File: src/rtl/stoch_maxpool_seq.sv
// Frame sequencer for a stochastic max-pool array: clears the datapath, discards
// warm-up cycles, then integrates signed bitstreams per lane over L cycles.
module stoch_maxpool_seq #(
  parameter int NUM_OUT = 4,
  parameter int LEN_W   = 10,
  parameter int FLUSH   = 2
) (
  input  logic                           CLK,
  input  logic                           nRST,
  input  logic                           start,
  input  logic                           abort,
  input  logic [LEN_W-1:0]               stream_len,
  input  logic [NUM_OUT-1:0]             y_p,
  input  logic [NUM_OUT-1:0]             y_m,
  output logic                           pool_clr,
  output logic                           src_en,
  output logic                           busy,
  output logic                           done,
  output logic [NUM_OUT*(LEN_W+1)-1:0]   acc
);

  localparam int          AW    = LEN_W + 1;
  localparam int unsigned NLANE = NUM_OUT;
  localparam logic [LEN_W-1:0] WARM_LAST = (FLUSH > 0) ? LEN_W'(FLUSH - 1) : '0;

  typedef enum logic [2:0] {
    IDLE,
    CLEAR,
    WARM,
    RUN,
    DONE
  } state_t;

  state_t                     state_q, state_d;
  logic [LEN_W-1:0]           len_q, len_d;
  logic [LEN_W-1:0]           cnt_q, cnt_d;
  logic [NUM_OUT-1:0][AW-1:0] acc_q, acc_d;
  logic                       pool_clr_q, pool_clr_d;
  logic                       src_en_q, src_en_d;
  logic                       busy_q, busy_d;
  logic                       done_q, done_d;

  always_comb begin
    state_d = state_q;
    len_d   = len_q;
    cnt_d   = cnt_q;
    acc_d   = acc_q;

    case (state_q)
      IDLE: begin
        if (start && (stream_len != '0)) begin
          state_d = CLEAR;
          len_d   = stream_len;
          cnt_d   = '0;
          acc_d   = '0;
        end
      end
      CLEAR: begin
        if (abort) begin
          state_d = IDLE;
        end else begin
          state_d = (FLUSH > 0) ? WARM : RUN;
          cnt_d   = '0;
        end
      end
      WARM: begin
        if (abort) begin
          state_d = IDLE;
        end else if (cnt_q == WARM_LAST) begin
          state_d = RUN;
          cnt_d   = '0;
        end else begin
          cnt_d = cnt_q + LEN_W'(1);
        end
      end
      RUN: begin
        // Abort wins over terminal count and also suppresses this cycle's update.
        if (abort) begin
          state_d = IDLE;
        end else begin
          for (int unsigned i = 0; i < NLANE; i++) begin
            case ({y_p[i], y_m[i]})
              2'b10:   acc_d[i] = acc_q[i] + AW'(1);
              2'b01:   acc_d[i] = acc_q[i] - AW'(1);
              default: acc_d[i] = acc_q[i];
            endcase
          end
          if (cnt_q == (len_q - LEN_W'(1))) begin
            state_d = DONE;
            cnt_d   = '0;
          end else begin
            cnt_d = cnt_q + LEN_W'(1);
          end
        end
      end
      DONE: begin
        state_d = IDLE;
      end
      default: begin
        state_d = IDLE;
      end
    endcase

    // Outputs decoded from the next state so they are flop outputs aligned with it.
    pool_clr_d = (state_d == CLEAR);
    src_en_d   = (state_d == WARM) || (state_d == RUN);
    busy_d     = (state_d != IDLE);
    done_d     = (state_d == DONE);
  end

  always_ff @(posedge CLK or negedge nRST) begin
    if (!nRST) begin
      state_q    <= IDLE;
      len_q      <= '0;
      cnt_q      <= '0;
      acc_q      <= '0;
      pool_clr_q <= 1'b0;
      src_en_q   <= 1'b0;
      busy_q     <= 1'b0;
      done_q     <= 1'b0;
    end else begin
      state_q    <= state_d;
      len_q      <= len_d;
      cnt_q      <= cnt_d;
      acc_q      <= acc_d;
      pool_clr_q <= pool_clr_d;
      src_en_q   <= src_en_d;
      busy_q     <= busy_d;
      done_q     <= done_d;
    end
  end

  assign pool_clr = pool_clr_q;
  assign src_en   = src_en_q;
  assign busy     = busy_q;
  assign done     = done_q;
  assign acc      = acc_q;

endmodule
File: config.mk
export PLATFORM = asap7
export DESIGN_NAME = stoch_maxpool_seq
export DESIGN_NICKNAME = d
export VERILOG_FILES = /design/src/rtl/stoch_maxpool_seq.sv
export SDC_FILE = /design/constraint.sdc
export NUM_CORES = 1
export LEC_CHECK = 0
export ABC_AREA = 1
export BUFFER_PORTS_ARGS = -buffer_cell BUFx3_ASAP7_75t_R
export CORE_MARGIN = 1
export CORE_UTILIZATION = 23
export CORNER = WC
export DETAILED_ROUTE_END_ITERATION = 10
export REMOVE_ABC_BUFFERS = 1
export SLEW_MARGIN = 30
export SYNTH_ARGS = -nofsm -noshare
export SYNTH_HDL_FRONTEND = slang
export SYNTH_SLANG_ARGS = --single-unit
File: constraint.sdc
# times in ps, capacitances in fF
create_clock -name CLK -period 470 [get_ports CLK]
set_input_delay 70.5 -clock CLK [delete_from_list [all_inputs] [get_ports CLK]]
set_output_delay 70.5 -clock CLK [all_outputs]
set_load 1 [all_outputs]
# ---- Yosys cells after proc, flatten, opt, wreduce, memory -nomap -nowiden
# Index checks and enable logic that the tools add are counted.
dict set report totals {
  register_bits 71
  word_cells 80
  inputBits 22
  out_inout_bits 48
}
dict set report op_classes {
  add_sub_neg 10
  reduce_logical 13
  n_mux 21
  eq_ne 25
}
# op count
set op_table {}
lappend op_table {{2-to-1 mux 44 bit} 2}
lappend op_table {{case mux 11 bit (2 select lines)} 4}
lappend op_table {{case mux 44 bit (2 select lines)} 1}
lappend op_table {{2-to-1 mux 10 bit} 6}
lappend op_table {{adder 11 x 1 -> 11 bit (second input constant)} 4}
lappend op_table {{subtractor 11 x 1 -> 11 bit (second input constant)} 4}
lappend op_table {{case mux 10 bit (4 select lines)} 1}
lappend op_table {{AND reduction 4 bit} 4}
lappend op_table {{2-to-1 mux 3 bit} 5}
lappend op_table {{equality test 3 x 2 -> 1 bit (second input constant)} 4}
lappend op_table {{inequality test 3 x 1 -> 1 bit (second input constant)} 4}
lappend op_table {{case mux 3 bit (4 select lines)} 1}
lappend op_table {{adder 10 x 1 -> 10 bit (second input constant)} 1}
lappend op_table {{equality test 10 x 1 -> 1 bit (second input constant)} 1}
lappend op_table {{equality test 10 bit} 1}
lappend op_table {{nonzero test 10 bit} 1}
lappend op_table {{subtractor 10 x 1 -> 10 bit (second input constant)} 1}
lappend op_table {{equality test 2 x 1 -> 1 bit (second input constant)} 4}
lappend op_table {{equality test 2 bit (second input constant)} 4}
lappend op_table {{inequality test 2 bit (second input constant)} 4}
lappend op_table {{equality test 3 x 1 -> 1 bit (second input constant)} 2}
lappend op_table {{AND reduction 5 bit} 1}
lappend op_table {{nonzero test 4 bit} 1}
lappend op_table {{equality test 3 bit (second input constant)} 1}
lappend op_table {{other kinds (7)} 7}

# ---- Longest topological paths before layout
dict set report logic_depth {
  depth_word 7
  depth_mapped 13
  ltp_nobuf 12
}

# ---- Worst setup path before layout
# No wires, ideal clock.
dict set report synth_timing {
  kind {input to register}
  start {in y_p[3]}
  end {reg acc_q (netlist bit acc[42])}
  t_arrival_ps 482.0
  required_ps 429.2
  stages 11
  setup_ps 40.8
  path_slack_ps -52.9
  path_buffers 1
  path_cell_list {INVx1 -> NAND2x1 -> BUFx2 -> FAx1 -> FAx1 -> NOR2x1 -> AOI21x1 -> OAI21x1 -> AO21x1 -> AND2x2 -> OAI22x1}
}
dict set report synth_via {
  elab_chain_len 4
  elab_cells_between_ends 7
  classes_between {eq/ne (3); mux (3); reduce/logical (1)}
}
# element line_no
set synth_lines {}
lappend synth_lines {{from (decl)} 13} ;# input logic [NUM_OUT-1:0] y_p,
lappend synth_lines {{equality test 2 x 1 -> 1 bit / equality test 2 bit (equally long branches)} 82} ;# case ({y_p[i], y_m[i]})
lappend synth_lines {{case mux 11 bit (2 select lines)} 82}
lappend synth_lines {{2-to-1 mux 44 bit} 78} ;# if (abort) begin
lappend synth_lines {{case mux 44 bit (2 select lines)} 49} ;# case (state_q)
lappend synth_lines {{to (signal assigned)} 116} ;# acc_q <= '0;
lappend synth_lines {{to (signal assigned)} 125} ;# acc_q <= acc_d;
lappend synth_lines {{to (decl)} 37} ;# logic [NUM_OUT-1:0][AW-1:0] acc_q, acc_d;
# Several ways; a longest one is shown, not always the timed one. The select of a mux whose other input is x is not followed.
# A chain may end at the register's enable or synchronous reset.

# ---- Final worst setup path
dict set report layout_timing {
  start {reg len_q[1]}
  end {reg cnt_q[0]}
}
dict set report layout_via {
  elab_chain_len 5
}
# element line_no
set layout_lines {}
lappend layout_lines {{from (decl)} 35} ;# logic [LEN_W-1:0] len_q, len_d;
lappend layout_lines {{from (signal assigned)} 123} ;# len_q <= len_d;
lappend layout_lines {{subtractor 10 x 1 -> 10 bit} 88} ;# if (cnt_q == (len_q - LEN_W'(1))) begin
lappend layout_lines {{equality test 10 bit} 88}
lappend layout_lines {{2-to-1 mux 10 bit} 88}
lappend layout_lines {{2-to-1 mux 10 bit} 78}
lappend layout_lines {{case mux 10 bit (4 select lines)} 49}
lappend layout_lines {{to (signal assigned)} 124} ;# cnt_q <= cnt_d;
lappend layout_lines {{to (decl)} 36} ;# logic [LEN_W-1:0] cnt_q, cnt_d;
# No other way between the ends. The select of a mux whose other input is x is not followed.

==> results.toml <==
[pwr]
p_per_area_mw_per_mm2 = 7090
p_leak_nw = 1170
p_total_uw = 725
ir_drop_mv = 1.72

[route]
drc = 0
wire_per_inst_um = 1.64
ant_nets = 0
m3_length_um = 757
drt_iter0_markers = 73
vias = 5602
wl_m4_um = 108
post_drt_via_cell_ratio = 5.76
m2_length_um = 691
dr.pass1.iters = 4
wirelength_mm = 1.60

[synthesis]
yosysSeqAreaShare = 0.322
synthSimpleGateAreaFrac = 0.221
synth_top_area_cell = "DFFASRHQNx1"
yosys.cell_count.top_type = "INVx1"
netlist_area_um2 = 81.2
ys.flop_type = "DFFASRHQNx1"
synthArstFlopShare = 1.00
synth-compound-area-share = 0.207
yosys_warnings = 1
synthAdderAreaFrac = 0.0201
synth_comb_area_leader = "simple AND/OR/NAND/NOR gates"
synth_xor_area_frac = 0.154
ys_types = 32
synth_top_area_frac = 0.322
netlist_instances = 602
synth_area_leaders = "DFFASRHQNx1 (32%), XOR2x2 (13%), NOR2x1 (6.4%)"
synth-seq-cells = 69
syn_avg_cell_area_um2 = 0.135
synth_common_cells = "INVx1 (106), DFFASRHQNx1 (69), XOR2x2 (65), NOR2x1 (59), NAND2x1 (46)"

[cts]
clock_sinks = 69
h-tree-depth = 3
clock_latency_ps = 98
cts_buffer_depth = 2
clk_pin_slew_worst_paths_ps = 38
cts-root-buf = "BUFx4"
numCtsBuffers = 9
cts_tree = "done"

[grt]
grt_pass1_wl_mm = 2.59
grt_pass1_vias = 5381
grt_max_degree = 40
overflow = 0
gr-usage-all-layers = 0.0473

[run]
drv_cap = 0

[timing]
worst_slack_ps = -4.31
hold_viol = 0
slew_violations = 0
tightest_slew_ps = 192
fin_crit_ps = 474
fin_skew_ps = 7.19
max_freq_mhz = 2110
rsz0062_at_grt = "yes"
setup_viol = 9
maxSlewHeadroom = 0.401
fin_crit_sh = 1.01

[critical_path]
path_common_cell = "NAND2x1"
slowest_delay_ps = 110
worst_path_dominant_cell_family = "simple AND/OR/NAND/NOR gates"
crit_fanout = 8
slowest_stage = "DFFASRHQNx1"
critPathLaunchType = "flip-flop"
rr_startpoint = "len_q[1]$_DFFE_PN0P_"
end_kind = "flip-flop"
crit_start = "len_q[1]$_DFFE_PN0P_"
crit_type = "reg -> reg"
cp.required_ps = 540
cp.arrival_ps = 544
path_cells = "BUFx3, XNOR2x2, NAND2x1, NAND2x1, OAI21x1, NOR2x1, NAND2x1, NOR2x1, NAND3x1, AOI21x1, BUFx6f, NOR2x2"
worst-path-buf-inv = 2

[die]
row_count = 69
start_util = 0.233
die_height_um = 20.8
core_um2 = 349
dieArea_um2 = 432
io_pins = 70
die_x_um = 20.8

[status]
status = "finished with violations"
failed_checks = "setup timing"

[layout]
fin_util = 0.293
antenna_cells = 0
fillCellCount = 1627
drive_above_1_share = 0.375
area_growth_pct = 25.9
final_nets = 860

[place]
routabilityCongestion = 0.540
post-dp-hpwl_mm = 1.28
io_buffers = 69

[min_path]
hp-class = "in -> async"
sequential cells by signal, summed over array words and instances (netlist names):
register and flops:
state_q 1, acc 44, done 1, pool_clr 1, cnt_q 10, len_q 10
src_en 1, busy 1
logic make-up after synthesis:
family	Yosys count
simple gates	175
compound gates	150
buf+inv	121
xor+xnor	78
flops	69
fa+ha+maj	8
other cells	1
worst paths after layout:
| check | end | slack [ps] | depth (start not counted) |
|---|---|---|---|
| setup / recovery | cnt_q[0]$_DFFE_PN0P_ | -4 | 12 |
| hold / removal | acc[28]$_DFFE_PN0P_ | 15 | 2 |
| setup reg to reg | cnt_q[0]$_DFFE_PN0P_ | -4 | 12 |
| hold reg to reg | acc[30]$_DFFE_PN0P_ | 82 | 1 |
| max in group asynchronous | acc[24]$_DFFE_PN0P_ | 320 | 3 |
| min in group CLK | len_q[5]$_DFFE_PN0P_ | 25 | 3 |
metrics by stage:
stage | worst slack [ps] | std cells | setup TNS, ps | hold WS [ps] | area [µm²]
after CTS | -5.88 | 971 | -28.1 | 12.3 | 102
after floorplan | -113 | 656 | -1886 | 42.3 | 82.7
final | -4.31 | 973 | -23.7 | 14.7 | 102
after global routing | -25.1 | 973 | -223 | 9.06 | 102
after detailed placement | -11.0 | 944 | -102 | 82.4 | 99.4
after global placement | -7.53 | 944 | -63.2 | 81.9 | 99.4
worst reg2reg max path: cells and delay by family, from the launching register on:
family	cells	stage delay [ps]
AO/OA/AOI/OAI	2	40
flip-flops	1	110
AND/OR/NAND/NOR	7	147
buffers and inverters	2	93
XOR/XNOR	1	58
where the power goes:
group	internal, mW	switching [mW]
Clock	0.0484	0.0542
Combinational	0.212	0.233
Sequential	0.145	0.0316
Total	0.406	0.318
what timing repair did:
| item | CTS | global route |
|---|---|---|
| hold endpoints to repair | 28 | 0 |
| endpoints found under the setup margin | 10 | 34 |
| hold buffers | 11 | 0 |
| pin swaps | 0 | 5 |
| resized for setup | 1 | 3 |
| setup buffers | 0 | 2 |
| gates cloned | 0 | 0 |
area by class of cell:
type	count	area (µm²)	area share
tap	138	4.02	0.0394
clock buffer	12	1.47	0.0144
inverter	107	4.71	0.0461
multi-input combinational	411	48.9	0.479
timing repair buffer	163	13.6	0.133
tie	69	3.02	0.0295
sequential	69	26.2	0.256
clock inverter	4	0.350	0.00342
routing by layer:
layer | share of wire | up-vias | global-route usage
M3 | 0.47 | 178 | 0.0901
M2 | 0.43 | 3102 | 0.109
M7 | 0 | - | 0
M4 | 0.068 | 42 | 0.0179
M6 | 0 | 0 | 0
M5 | 0.026 | 0 | 0.0148
M1 | - | 2280 | -
cells in the final DEF (no fill, tap or decap), drive strengths merged:
cell / n
AND4: 1
OR3: 1
NOR2: 69
NOR3: 7
XOR2: 66
OR4: 3
AO22: 25
INV: 111
OA21: 15
AO21: 43
TIEHI: 69
OA31: 1
OAI22: 10
FA: 8
NAND2: 49
BUF: 175
AND2: 21
NAND3: 16
XNOR2: 12
AND3: 5
OAI21: 36
AOI21: 20
OR2: 3
DFFASRHQN: 69
Power figures use the tool's default switching activity.
